[src/rtl/riscv_definitions.sv]
// riscv_definitions: shared types for the riscv-small pipeline stages.
package riscv_definitions;
    typedef logic [4:0] regAddr_t;
    typedef logic [3:0] byteEnable_t;
    typedef enum logic [2:0] {
        LB  = 3'b000,
        LH  = 3'b001,
        LW  = 3'b010,
        LBU = 3'b100,
        LHU = 3'b101
    } funct3ITypeLOAD_e;
    localparam funct3ITypeLOAD_e SB = LB;
    localparam funct3ITypeLOAD_e SH = LH;
    localparam funct3ITypeLOAD_e SW = LW;
    typedef enum logic {IDLE, WAIT} maState_e;
endpackage

[src/rtl/load_store_align.sv]
// load_store_align: store byte-lane/enable generation and load extraction/extension.
// MISALIGN_TRAP_EN flags misaligned accesses; otherwise low address bits are masked.
module load_store_align
    import riscv_definitions::*;
(
    input  funct3ITypeLOAD_e funct3,
    input  logic [1:0]       a,
    input  logic [31:0]      rs2,
    input  logic             ld,
    output byteEnable_t      be,
    output logic [31:0]      wdata,
    output logic [1:0]       off,
    output logic             misaligned,
    input  funct3ITypeLOAD_e ld_funct3,
    input  logic [1:0]       ld_off,
    input  logic [31:0]      rdata,
    output logic [31:0]      ld_data
);
    logic half, word;
    logic [31:0] sh;
    always_comb begin
        half = funct3[1:0] == 2'b01;
        word = funct3[1:0] == 2'b10;
`ifdef MISALIGN_TRAP_EN
        misaligned = (half & a[0]) | (word & |a);
`else
        misaligned = 1'b0;
`endif
        off = word ? 2'b00 : half ? {a[1], 1'b0} : a;
        be = ld ? 4'b1111 : half ? 4'b0011 << {a[1], 1'b0} : word ? 4'b1111 : 4'b0001 << a;
        wdata = half ? {2{rs2[15:0]}} : word ? rs2 : {4{rs2[7:0]}};
        sh = rdata >> {ld_off, 3'b000};
        ld_data = ld_funct3 == LB  ? {{24{sh[7]}}, sh[7:0]} :
                  ld_funct3 == LH  ? {{16{sh[15]}}, sh[15:0]} :
                  ld_funct3 == LBU ? {24'h0, sh[7:0]} :
                  ld_funct3 == LHU ? {16'h0, sh[15:0]} : sh;
    end
endmodule

[src/rtl/memory_access.sv]
// memory_access: MA stage running the req/ack data-memory transaction and registering the wb result.
// Build option MISALIGN_TRAP_EN turns misaligned accesses into a bus error instead of masking them.
module memory_access
    import riscv_definitions::*;
#(
    parameter int WAIT_MAX = 255
) (
    input  logic             clk,
    input  logic             rst,
    input  logic             clk_en,
    input  logic [31:0]      alu_ma,
    input  logic [31:0]      rs2_ma,
    input  logic             rd0_wr_en_ma,
    input  logic             data_rd_en_ma,
    input  logic             data_wr_en_ma,
    input  funct3ITypeLOAD_e funct3_ma,
    input  regAddr_t         rd0_addr_ma,
    output logic             data_req,
    output logic             data_we,
    output logic [31:0]      data_addr,
    output byteEnable_t      data_be,
    output logic [31:0]      data_wdata,
    input  logic             data_ack,
    input  logic [31:0]      data_rdata,
    output logic             stall_ma,
    output logic [31:0]      rd0_data_wb,
    output regAddr_t         rd0_addr_wb,
    output logic             rd0_wr_en_wb,
    output logic             bus_err_wb
);
    maState_e state;
    logic [7:0] cnt;
    logic [29:0] lat_addr;
    logic lat_we, lat_rd_wr_en;
    byteEnable_t lat_be, be;
    logic [31:0] lat_wdata, wdata, ld_data;
    funct3ITypeLOAD_e lat_funct3;
    logic [1:0] lat_off, off;
    regAddr_t lat_rd_addr;
    logic access, we, trap, waiting, misaligned;

    load_store_align u_align (
        .funct3(funct3_ma), .a(alu_ma[1:0]), .rs2(rs2_ma), .ld(~we),
        .be(be), .wdata(wdata), .off(off), .misaligned(misaligned),
        .ld_funct3(waiting ? lat_funct3 : funct3_ma), .ld_off(waiting ? lat_off : off),
        .rdata(data_rdata), .ld_data(ld_data)
    );

    // In WAIT the bus is driven purely from the latches so it stays stable until ack
    always_comb begin
        access = data_rd_en_ma | data_wr_en_ma;
        we = data_wr_en_ma & ~data_rd_en_ma;
        trap = access & misaligned;
        waiting = state == WAIT;
        data_req = ~rst & (waiting | (access & clk_en & ~trap));
        data_we = data_req & (waiting ? lat_we : we);
        data_addr = data_req ? {waiting ? lat_addr : alu_ma[31:2], 2'b00} : 32'h0;
        data_be = data_req ? (waiting ? lat_be : be) : 4'h0;
        data_wdata = data_req ? (waiting ? lat_wdata : wdata) : 32'h0;
        stall_ma = ~rst & ~data_ack & (waiting ? cnt < 8'(WAIT_MAX) : access & ~trap);
    end

    always_ff @(posedge clk or posedge rst) begin
        if (rst) begin
            state <= IDLE;
            cnt <= '0;
            lat_addr <= '0;
            lat_we <= 1'b0;
            lat_be <= '0;
            lat_wdata <= '0;
            lat_funct3 <= LB;
            lat_off <= '0;
            lat_rd_addr <= '0;
            lat_rd_wr_en <= 1'b0;
            rd0_data_wb <= '0;
            rd0_addr_wb <= '0;
            rd0_wr_en_wb <= 1'b0;
            bus_err_wb <= 1'b0;
        end else if (clk_en) begin
            rd0_wr_en_wb <= 1'b0;
            bus_err_wb <= 1'b0;
            if (waiting) begin
                cnt <= cnt + 8'd1;
                if (data_ack) begin
                    state <= IDLE;
                    rd0_data_wb <= lat_we ? alu_ma : ld_data;
                    rd0_addr_wb <= lat_rd_addr;
                    rd0_wr_en_wb <= lat_rd_wr_en & ~lat_we;
                end else if (cnt == 8'(WAIT_MAX)) begin
                    state <= IDLE;
                    bus_err_wb <= 1'b1;
                end
            end else if (trap) begin
                bus_err_wb <= 1'b1;
            end else if (access & ~data_ack) begin
                state <= WAIT;
                cnt <= '0;
                lat_addr <= alu_ma[31:2];
                lat_we <= we;
                lat_be <= be;
                lat_wdata <= wdata;
                lat_funct3 <= funct3_ma;
                lat_off <= off;
                lat_rd_addr <= rd0_addr_ma;
                lat_rd_wr_en <= rd0_wr_en_ma;
            end else begin
                rd0_data_wb <= access & ~we ? ld_data : alu_ma;
                rd0_addr_wb <= rd0_addr_ma;
                rd0_wr_en_wb <= rd0_wr_en_ma & ~(access & we);
            end
        end
    end
endmodule
[config.mk]
export PLATFORM = ihp-sg13g2
export DESIGN_NAME = memory_access
export DESIGN_NICKNAME = d
export VERILOG_FILES = /design/src/rtl/riscv_definitions.sv /design/src/rtl/load_store_align.sv /design/src/rtl/memory_access.sv
export SDC_FILE = /design/constraint.sdc
export NUM_CORES = 1
export LEC_CHECK = 0
export BUFFER_PORTS_ARGS = -buffer_cell sg13g2_buf_2
export CORE_AREA = 17 17 174 177
export CTS_CLUSTER_DIAMETER = 200
export DETAILED_ROUTE_END_ITERATION = 6
export DIE_AREA = 0 0 191 194
export PLACE_DENSITY = 0.87
export SLEW_MARGIN = 20
export SYNTH_ARGS = -nofsm -noshare
export SYNTH_HDL_FRONTEND = slang
export SYNTH_SLANG_ARGS = --single-unit
export TNS_END_PERCENT = 30
[constraint.sdc]
create_clock -name clk -period 8.6 [get_ports clk]
set_input_delay 1.72 -clock clk [delete_from_list [all_inputs] [get_ports clk]]
set_output_delay 1.72 -clock clk [all_outputs]
set_load 0.005 [all_outputs]
[ihp-sg13g2_excerpts/config.mk]
# Some lines of ihp-sg13g2/config.mk
# The design's config.mk overrides what is set with ?=.
export DONT_USE_CELLS += \
sg13g2_lgcp_1 \
sg13g2_sighold \
sg13g2_slgcp_1 \
sg13g2_dfrbp_2
export IO_PLACER_V ?= Metal2
export IO_PLACER_H ?= Metal3
export CORE_MARGIN ?= 17.5
export PLACE_DENSITY ?= 0.65
export MIN_ROUTING_LAYER    ?= Metal2
export MAX_ROUTING_LAYER    ?= Metal5
[ihp-sg13g2_excerpts/tech.lef]
# Some lines of ihp-sg13g2/lef/sg13g2_tech.lef
LAYER Metal2
  TYPE ROUTING ;
  DIRECTION VERTICAL ;
  PITCH 0.48 ;
  WIDTH 0.20 ;
END Metal2
LAYER Metal3
  TYPE ROUTING ;
  DIRECTION HORIZONTAL ;
  PITCH 0.42 ;
  WIDTH 0.20 ;
END Metal3
LAYER Metal4
  TYPE ROUTING ;
  DIRECTION VERTICAL ;
  PITCH 0.48 ;
  WIDTH 0.20 ;
END Metal4
LAYER Metal5
  TYPE ROUTING ;
  DIRECTION HORIZONTAL ;
  PITCH 0.42 ;
  WIDTH 0.20 ;
END Metal5
# Some lines of ihp-sg13g2/lef/sg13g2_stdcell.lef
SITE CoreSite
  CLASS CORE ;
  SIZE 0.48 BY 3.78 ;
END CoreSite
[ihp-sg13g2_excerpts/setRC.tcl]
# Some lines of ihp-sg13g2/setRC.tcl
# kohm/um and pF/um, for estimates until the routed wires are extracted.
set_layer_rc -layer Metal2 -resistance 2.53519E-03 -capacitance 1.69121E-04
set_layer_rc -layer Metal3 -resistance 1.54329E-03 -capacitance 1.82832E-04
set_layer_rc -layer Metal4 -resistance 6.31424E-04 -capacitance 1.66454E-04
set_layer_rc -layer Metal5 -resistance 6.84051E-04 -capacitance 8.57431E-05
set_wire_rc -signal -resistance 2.07259E-03 -capacitance 1.73072E-04
set_wire_rc -clock -resistance 2.48603E-03 -capacitance 1.44812E-04
[ihp-sg13g2_excerpts/cells.lib]
/* An excerpt, not the whole library; the values are those that the flow read. Cells: for some kinds
   of gate, the type with the most total area after synthesis. Some cells of the worst setup path
   after synthesis are included. Delay tables are given for some arcs of that path. Where several
   tables fit an arc's edges, the slowest sets its delay; tables that set no delay on this path are
   left out. The other tables are samples, cut to their first index points. Everything else is left
   out. */
/* ihp-sg13g2/lib/sg13g2_stdcell_typ_1p20V_25C.lib */
library (sg13g2_stdcell_typ_1p20V_25C) {
  delay_model : table_lookup;
  capacitive_load_unit (1,pf);
  leakage_power_unit : "1pW";
  time_unit : "1ns";
  voltage_unit : "1V";
  input_threshold_pct_fall : 50;
  input_threshold_pct_rise : 50;
  nom_temperature : 25;
  nom_voltage : 1.2;
  output_threshold_pct_fall : 50;
  output_threshold_pct_rise : 50;
  slew_lower_threshold_pct_fall : 20;
  slew_lower_threshold_pct_rise : 20;
  slew_upper_threshold_pct_fall : 80;
  slew_upper_threshold_pct_rise : 80;
  operating_conditions (sg13g2_stdcell_typ_1p20V_25C) {
    process : 1;
    temperature : 25;
    voltage : 1.2;
  }
  power_lut_template (POWER_7x7ds1) {
    variable_1 : input_transition_time;
    variable_2 : total_output_net_capacitance;
  }
  lu_table_template (TIMING_DELAY_7x7ds1) {
    variable_1 : input_net_transition;
    variable_2 : total_output_net_capacitance;
  }
  power_lut_template (passive_POWER_7x1ds1) {
    variable_1 : input_transition_time;
  }
  cell (sg13g2_a21oi_1) {
    area : 9.072;
    cell_leakage_power : 114.477;
    pin (Y) {
      direction : "output";
      function : "!((A1*A2)+B1)";
      timing () {
        related_pin : "A2";
        timing_sense : negative_unate;
        timing_type : combinational;
        cell_fall (TIMING_DELAY_7x7ds1) {
          index_1 ("0.0186, 0.0966, 0.174, 0.3294, 0.6408, 1.263, 2.5074");
          index_2 ("0.001, 0.0234, 0.039, 0.0648, 0.108, 0.18, 0.3");
          values ( \
            "0.0437264, 0.138243, 0.202253, 0.307777, 0.484323, 0.777835, 1.26719", \
            "0.0725252, 0.175583, 0.240124, 0.345771, 0.522307, 0.816419, 1.30523", \
            "0.0914559, 0.207923, 0.275062, 0.381905, 0.558629, 0.85247, 1.34211", \
            "0.117786, 0.261257, 0.336195, 0.449849, 0.629933, 0.924408, 1.41415", \
            "0.153592, 0.344823, 0.436272, 0.566693, 0.762833, 1.06775, 1.55973", \
            "0.200996, 0.46861, 0.587389, 0.752247, 0.983912, 1.32493, 1.84301", \
            "0.265774, 0.637842, 0.805929, 1.027, 1.32473, 1.73945, 2.33171" \
          );
        }
      }
    }
    pin (A1) {
      direction : "input";
      capacitance : 0.00301392;
      rise_capacitance : 0.00298592;
      fall_capacitance : 0.00304192;
    }
    pin (A2) {
      direction : "input";
      capacitance : 0.00304949;
      rise_capacitance : 0.00309582;
      fall_capacitance : 0.00300316;
    }
    pin (B1) {
      direction : "input";
      capacitance : 0.00287829;
      rise_capacitance : 0.0029488;
      fall_capacitance : 0.00280779;
    }
  }
  cell (sg13g2_dfrbpq_1) {
    area : 48.9888;
    cell_leakage_power : 510.516;
    pin (Q) {
      direction : "output";
      function : "IQ";
    }
    pin (CLK) {
      direction : "input";
      capacitance : 0.00276968;
      rise_capacitance : 0.00296935;
      fall_capacitance : 0.00253673;
      internal_power () {
        rise_power (passive_POWER_7x1ds1) {
          index_1 ("0.0186, 0.0966, 0.174");
          values ( \
            "0.0110468, 0.0106605, 0.0106869" \
          );
        }
      }
    }
    pin (D) {
      direction : "input";
      capacitance : 0.00141962;
      rise_capacitance : 0.00140953;
      fall_capacitance : 0.00142972;
    }
    pin (RESET_B) {
      direction : "input";
      capacitance : 0.00508666;
      rise_capacitance : 0.00509659;
      fall_capacitance : 0.00507838;
    }
    ff (IQ,IQN) {
      clear : "RESET_B'";
      clocked_on : "CLK";
      next_state : "D";
    }
  }
  cell (sg13g2_mux2_1) {
    area : 18.144;
    cell_leakage_power : 246.339;
    pin (X) {
      direction : "output";
      function : "(!S*A0)+(S*A1)";
      timing () {
        related_pin : "S";
        timing_sense : negative_unate;
        timing_type : combinational;
        when : "(A0 * !A1)";
        cell_fall (TIMING_DELAY_7x7ds1) {
          index_1 ("0.0186, 0.0966, 0.174, 0.3294, 0.6408, 1.263, 2.5074");
          index_2 ("0.001, 0.0234, 0.039, 0.0648, 0.108, 0.18, 0.3");
          values ( \
            "0.138607, 0.204684, 0.240811, 0.299048, 0.395457, 0.555442, 0.821987", \
            "0.171992, 0.237997, 0.274246, 0.332492, 0.428918, 0.58914, 0.855724", \
            "0.193266, 0.259153, 0.295551, 0.353757, 0.450214, 0.610351, 0.876965", \
            "0.223782, 0.289763, 0.326061, 0.384371, 0.480781, 0.640974, 0.90745", \
            "0.268417, 0.334422, 0.370815, 0.429111, 0.525507, 0.685743, 0.952196", \
            "0.330238, 0.396961, 0.433315, 0.491585, 0.588106, 0.748273, 1.01484", \
            "0.412935, 0.481315, 0.517845, 0.576458, 0.672935, 0.833431, 1.0999" \
          );
        }
      }
      internal_power () {
        related_pin : "S";
        rise_power (POWER_7x7ds1) {
          index_1 ("0.0186, 0.0966");
          index_2 ("0.001, 0.0234");
          values ( \
            "0.00907677, 0.00945737", \
            "0.00898543, 0.00934673" \
          );
        }
      }
    }
    pin (A0) {
      direction : "input";
      capacitance : 0.00278055;
      rise_capacitance : 0.00282301;
      fall_capacitance : 0.00273808;
    }
    pin (A1) {
      direction : "input";
      capacitance : 0.00288461;
      rise_capacitance : 0.0029269;
      fall_capacitance : 0.00284232;
    }
    pin (S) {
      direction : "input";
      capacitance : 0.00505031;
      rise_capacitance : 0.00509659;
      fall_capacitance : 0.00500403;
    }
  }
  cell (sg13g2_nand2_1) {
    area : 7.2576;
    cell_leakage_power : 81.2456;
    pin (Y) {
      direction : "output";
      function : "!(A*B)";
      timing () {
        related_pin : "B";
        timing_sense : negative_unate;
        timing_type : combinational;
        cell_rise (TIMING_DELAY_7x7ds1) {
          index_1 ("0.0186, 0.0966, 0.174, 0.3294, 0.6408, 1.263, 2.5074");
          index_2 ("0.001, 0.0234, 0.039, 0.0648, 0.108, 0.18, 0.3");
          values ( \
            "0.0264791, 0.090237, 0.133536, 0.204924, 0.324401, 0.523744, 0.855106", \
            "0.0522366, 0.133473, 0.178013, 0.249646, 0.36911, 0.568743, 0.899858", \
            "0.0659379, 0.1681, 0.217453, 0.29175, 0.411651, 0.610547, 0.942475", \
            "0.0840519, 0.222351, 0.284003, 0.369849, 0.497313, 0.699015, 1.03054", \
            "0.106256, 0.301444, 0.384298, 0.495999, 0.649235, 0.869541, 1.20945", \
            "0.131124, 0.403961, 0.522651, 0.673976, 0.877915, 1.15026, 1.53505", \
            "0.154918, 0.530652, 0.699457, 0.919187, 1.20134, 1.57142, 2.06205" \
          );
        }
      }
    }
    pin (A) {
      direction : "input";
      capacitance : 0.00288593;
      rise_capacitance : 0.00292764;
      fall_capacitance : 0.00284422;
    }
    pin (B) {
      direction : "input";
      capacitance : 0.00297812;
      rise_capacitance : 0.00309603;
      fall_capacitance : 0.0028602;
    }
  }
  cell (sg13g2_nor2_1) {
    area : 7.2576;
    cell_leakage_power : 82.9235;
    pin (Y) {
      direction : "output";
      function : "!(A+B)";
    }
    pin (A) {
      direction : "input";
      capacitance : 0.00304068;
      rise_capacitance : 0.00301218;
      fall_capacitance : 0.00306918;
    }
    pin (B) {
      direction : "input";
      capacitance : 0.00291906;
      rise_capacitance : 0.00299277;
      fall_capacitance : 0.00284534;
    }
  }
}
======== The excerpt's cells in the synthesized netlist ========
cells by type
  cell type                      count  area (um2)
  dfrbpq_1                       126    6172.6
  mux2_1                         113    2050.3
  a21oi_1                        137    1242.9
  nand2_1                        111    805.6
  nor2_1                         70     508.0
  types not in the excerpt (28)  358    3481.5
  total                          915    14260.8

======== Cell delays on the worst setup path before layout ========
OpenSTA, ideal clock, no wires.
launch
  kind .................................... input-to-output
  input arrival ........................... 1.7200 ns
arc by arc
  cell type  timing arc  edges       input transition (ns)  output load (pF)  cell delay (ns)
  buf_8      A->X        rise->rise  0.0000                 0.0161            0.0528
  buf_1      A->X        rise->rise  0.0208                 0.0376            0.1561
  nor2b_1    B_N->Y      rise->rise  0.1611                 0.0023            0.1310
  buf_1      A->X        rise->rise  0.0540                 0.0408            0.1792
  mux2_1     S->X        rise->fall  0.1738                 0.0057            0.2070
  nand2_1    B->Y        fall->rise  0.0424                 0.0031            0.0408
  a21oi_1    A2->Y       rise->fall  0.0391                 0.0050            0.0686
end of the path
  data arrival time ....................... 2.5555 ns
  data required time ...................... 6.8800 ns
  slack ................................... 4.3245 ns

==> results.sh <==
export IMPL_antenna_found_initial=0
export IMPL_p_switching_uw=528
export IMPL_gr_usage_all_layers_pct=12.5
export IMPL_worst_setup_path_type="primary input to output port"
export IMPL_ys_ff_latch=126
export IMPL_p_int_uw=1790
export IMPL_max_cap_violations=0
export IMPL_wl_metal2_um=18300
export IMPL_drt_pass1_iter_count=4
export IMPL_relSlewSlack_pct=79.2
export IMPL_fmax_ghz=0.206
export IMPL_synth_largest_area_cell="dfrbpq_1"
export IMPL_synth_top_cell_area_share_pct=43.3
export IMPL_dieArea_mm2=0.0371
export IMPL_critical_path_most_common_cell="buf_1"
export IMPL_fillers=1060
export IMPL_endpoint_kind="output port"
export IMPL_clock_sinks=126
export IMPL_drv_fanout=1
export IMPL_io_buffers=218
export IMPL_grt_pass1_vias=7722
export IMPL_final_area_mm2=0.0178
export IMPL_core_area_mm2=0.0243
export IMPL_slew_viol_final=0
export IMPL_drc=0
export IMPL_cp_arrival_ns=3.12
export IMPL_max_stage_delay_ns=0.25
export IMPL_gp_congestion=0.568
export IMPL_violations="fanout limit"
export IMPL_synth_avg_cell_area_um2=15.6
export IMPL_clockBufferDepth=3
export IMPL_setup_viol=0
export IMPL_die_h_um=194
export IMPL_start_kind="primary input"
export IMPL_row_count=41
export IMPL_route_metal3_wl_um=15400
export IMPL_drt_initial_drc_count=632
export IMPL_syn_cell_area_mm2=0.0143
export IMPL_path_clk_slew_ns=0.02
export IMPL_p_leak_uw=0.550
export IMPL_die_w_um=191
export IMPL_combinationalPowerShare_pct=20.1
export IMPL_h_tree_depth=5
export IMPL_pin_count=221
export IMPL_grt_pass1_wl_um=53300
export IMPL_area_growth_syn_to_layout_pct=24.7
export IMPL_hpwlAfterDp_um=27900
export IMPL_tritoncts="built"
export IMPL_critPathTopFamily="buffers and inverters"
export IMPL_crit_fanout=8
export IMPL_taps=0
export IMPL_power_uw=2320
export IMPL_ys_top_cells_by_area="dfrbpq_1 (43%), mux2_1 (14%), a21oi_1 (8.7%)"
export IMPL_hold_class="flop to flop"
export IMPL_crit_path_cell_trace="buf_2 -> o21ai_1 -> a21o_1 -> buf_1 -> buf_1 -> buf_1 -> buf_1 -> a21oi_1 -> buf_2"
export IMPL_yosysSeqAreaShare_pct=43.3
export IMPL_viasPerCell=6.42
export IMPL_seqPwrFrac_pct=46.6
export IMPL_diodes=0
export IMPL_finClkSkew_ns=0.00538
export IMPL_power_density_mw_per_mm2=130
export IMPL_ant_nets=0
export IMPL_finalCriticalPeriod_ns=4.84
export IMPL_placed_area_mm2=0.0163
export IMPL_worst_path_buf_inv=6
export IMPL_ctsResizeCount=0
export IMPL_clkPwrFrac_pct=33.4
export IMPL_drive_gt1_share_pct=22.5
export IMPL_synth_cells=915
export IMPL_ys_types=33
export IMPL_wl_um=35400
export IMPL_postLayoutCoreUtil_pct=73.3
export IMPL_grt_max_degree=17
export IMPL_cts_buffers=49
export IMPL_cts_root_buf="buf_8"
export IMPL_wl_per_cell_um=29.2
export IMPL_cts_hold_buf=0
export IMPL_hold_violations=0
export IMPL_overflow=0
export IMPL_rsz0062_at_grt="false"
export IMPL_layout_nets=1322
export IMPL_route_metal4_wl_um=1650
export IMPL_num_vias=7772
export IMPL_swShare_pct=22.8
export IMPL_final_period_utilization_pct=56.3
export IMPL_vdd_ir_drop_worst_v=0.00171
export IMPL_outcome="finished, violations left"
export IMPL_slowest_stage="a21o_1"
export IMPL_tns_ns=0
export IMPL_required_ns=6.88
export IMPL_ys_flop_type="dfrbpq_1"
export IMPL_worst_pin_slew_ns=0.522
export IMPL_start_util_pct=58.8
export IMPL_yosys_warnings=1
export IMPL_clock_latency_ns=0.37
export IMPL_postCtsSetupRepairBufs=0
## layout make-up
| type | instances | area [um^2] | area share [%] |
|---|---|---|---|
| clock buffer | 49 | 1500 | 8.46 |
| clock inverter | 2 | 10.9 | 0.0612 |
| inverter | 21 | 114 | 0.643 |
| multi-input combinational | 677 | 7150 | 40.2 |
| sequential | 126 | 6170 | 34.7 |
| tie | 2 | 14.5 | 0.0816 |
| timing repair buffer | 334 | 2820 | 15.9 |
## flip-flops by register name, indices dropped and copies added (netlist names)
name and cells:
rd0_wr_en_wb 1, lat_rd_addr 5, lat_addr 30, lat_we 1, lat_be 4, lat_funct3 3
lat_rd_wr_en 1, rd0_data_wb 32, lat_off 2, cnt 8, state 1, bus_err_wb 1
lat_wdata 32, rd0_addr_wb 5
## power groups by stage
stage / sequential [uW] / combinational (uW) / clock [uW]
6_report: 1080 / 465 / 772
3_5_place_dp: 1080 / 457 / 0
3_3_place_gp: 1070 / 446 / 0
4_1_cts: 1080 / 463 / 774
2_1_floorplan: 1060 / 302 / 0
5_1_grt: 1090 / 509 / 804
## synth_stat cells (2+ instances only)
| cell | instances |
|---|---|
| a21o_1 | 12 |
| a21oi_1 | 137 |
| a21oi_2 | 2 |
| a221oi_1 | 20 |
| a22oi_1 | 9 |
| and2_1 | 54 |
| and3_1 | 2 |
| and4_1 | 2 |
| buf_1 | 62 |
| buf_2 | 17 |
| buf_4 | 5 |
| buf_8 | 6 |
| dfrbpq_1 | 126 |
| inv_1 | 21 |
| mux2_1 | 113 |
| nand2_1 | 111 |
| nand2b_1 | 13 |
| nand3_1 | 35 |
| nand3b_1 | 8 |
| nand4_1 | 8 |
| nor2_1 | 70 |
| nor2b_1 | 7 |
| nor3_1 | 6 |
| o21ai_1 | 40 |
| or2_1 | 19 |
| xnor2_1 | 3 |
## cell usage in the layout, fill, tap and decap left out, drive strengths merged
cell / count
dfrbpq: 126
and2: 54
a22oi: 9
nand3: 35
nand2b: 14
nor2: 70
xnor2: 3
mux4: 1
o21ai: 40
a221oi: 20
and3: 2
and4: 2
nor2b: 8
a21oi: 139
tielo: 2
nor3: 7
or2: 19
inv: 23
nand4: 8
a21o: 13
mux2: 113
buf: 383
nand2: 111
nor4: 1
nand3b: 8
## routing by layer
metal	track usage, %	vias up	share of wire [%]
Metal5	0	-	0.028
Metal4	0.257	2	4.7
Metal3	19.3	272	44
Metal1	-	3846	-
Metal2	32.0	3652	52
## path summary, 6_finish.rpt
| kind | from | end | slack (ns) | depth (start not counted) |
|---|---|---|---|---|
| setup reg to reg | state | rd0_data_wb[20] | 6.37 | 12 |
| hold / removal | rd0_addr_wb[1] | rd0_addr_wb[1] | 0.28 | 2 |
| hold reg to reg | rd0_addr_wb[1] | rd0_addr_wb[1] | 0.28 | 2 |
| setup / recovery | data_rd_en_ma | data_wdata[18] | 3.76 | 9 |
| max in group asynchronous | rst | lat_wdata[5] | 5.85 | 6 |
| min in group asynchronous | rst | lat_addr[23] | 1.65 | 2 |
## per-stage QoR
stage	worst slack [ns]	instances	hold WS, ns
after floorplan	4.32	916	0.270
after global placement	3.87	1160	0.275
after detailed placement	3.80	1160	0.279
after CTS	3.78	1211	0.283
after global routing	3.63	1211	0.306
final	3.76	1211	0.280
## cells by family (layout without fill, tap and decap cells)
family | Yosys count | count (layout) | share of synthesized area (%)
other | 1 | 2 | 0.0509
XOR/XNOR | 3 | 3 | 0.305
flip-flops | 126 | 126 | 43.3
buffers and inverters | 111 | 406 | 6.54
AO/OA/AOI/OAI | 221 | 221 | 15.4
multiplexers | 114 | 114 | 14.6
AND/OR/NAND/NOR | 339 | 339 | 19.8
## worst register-to-register path: cells and delay by family (launching register included)
family	cells	stage delay [ns]
mux	1	0.22
compound gates	3	0.35
flops	1	0.22
buf+inv	6	1.14
simple gates	2	0.19
Note: power is estimated with default switching activity, not from simulation.
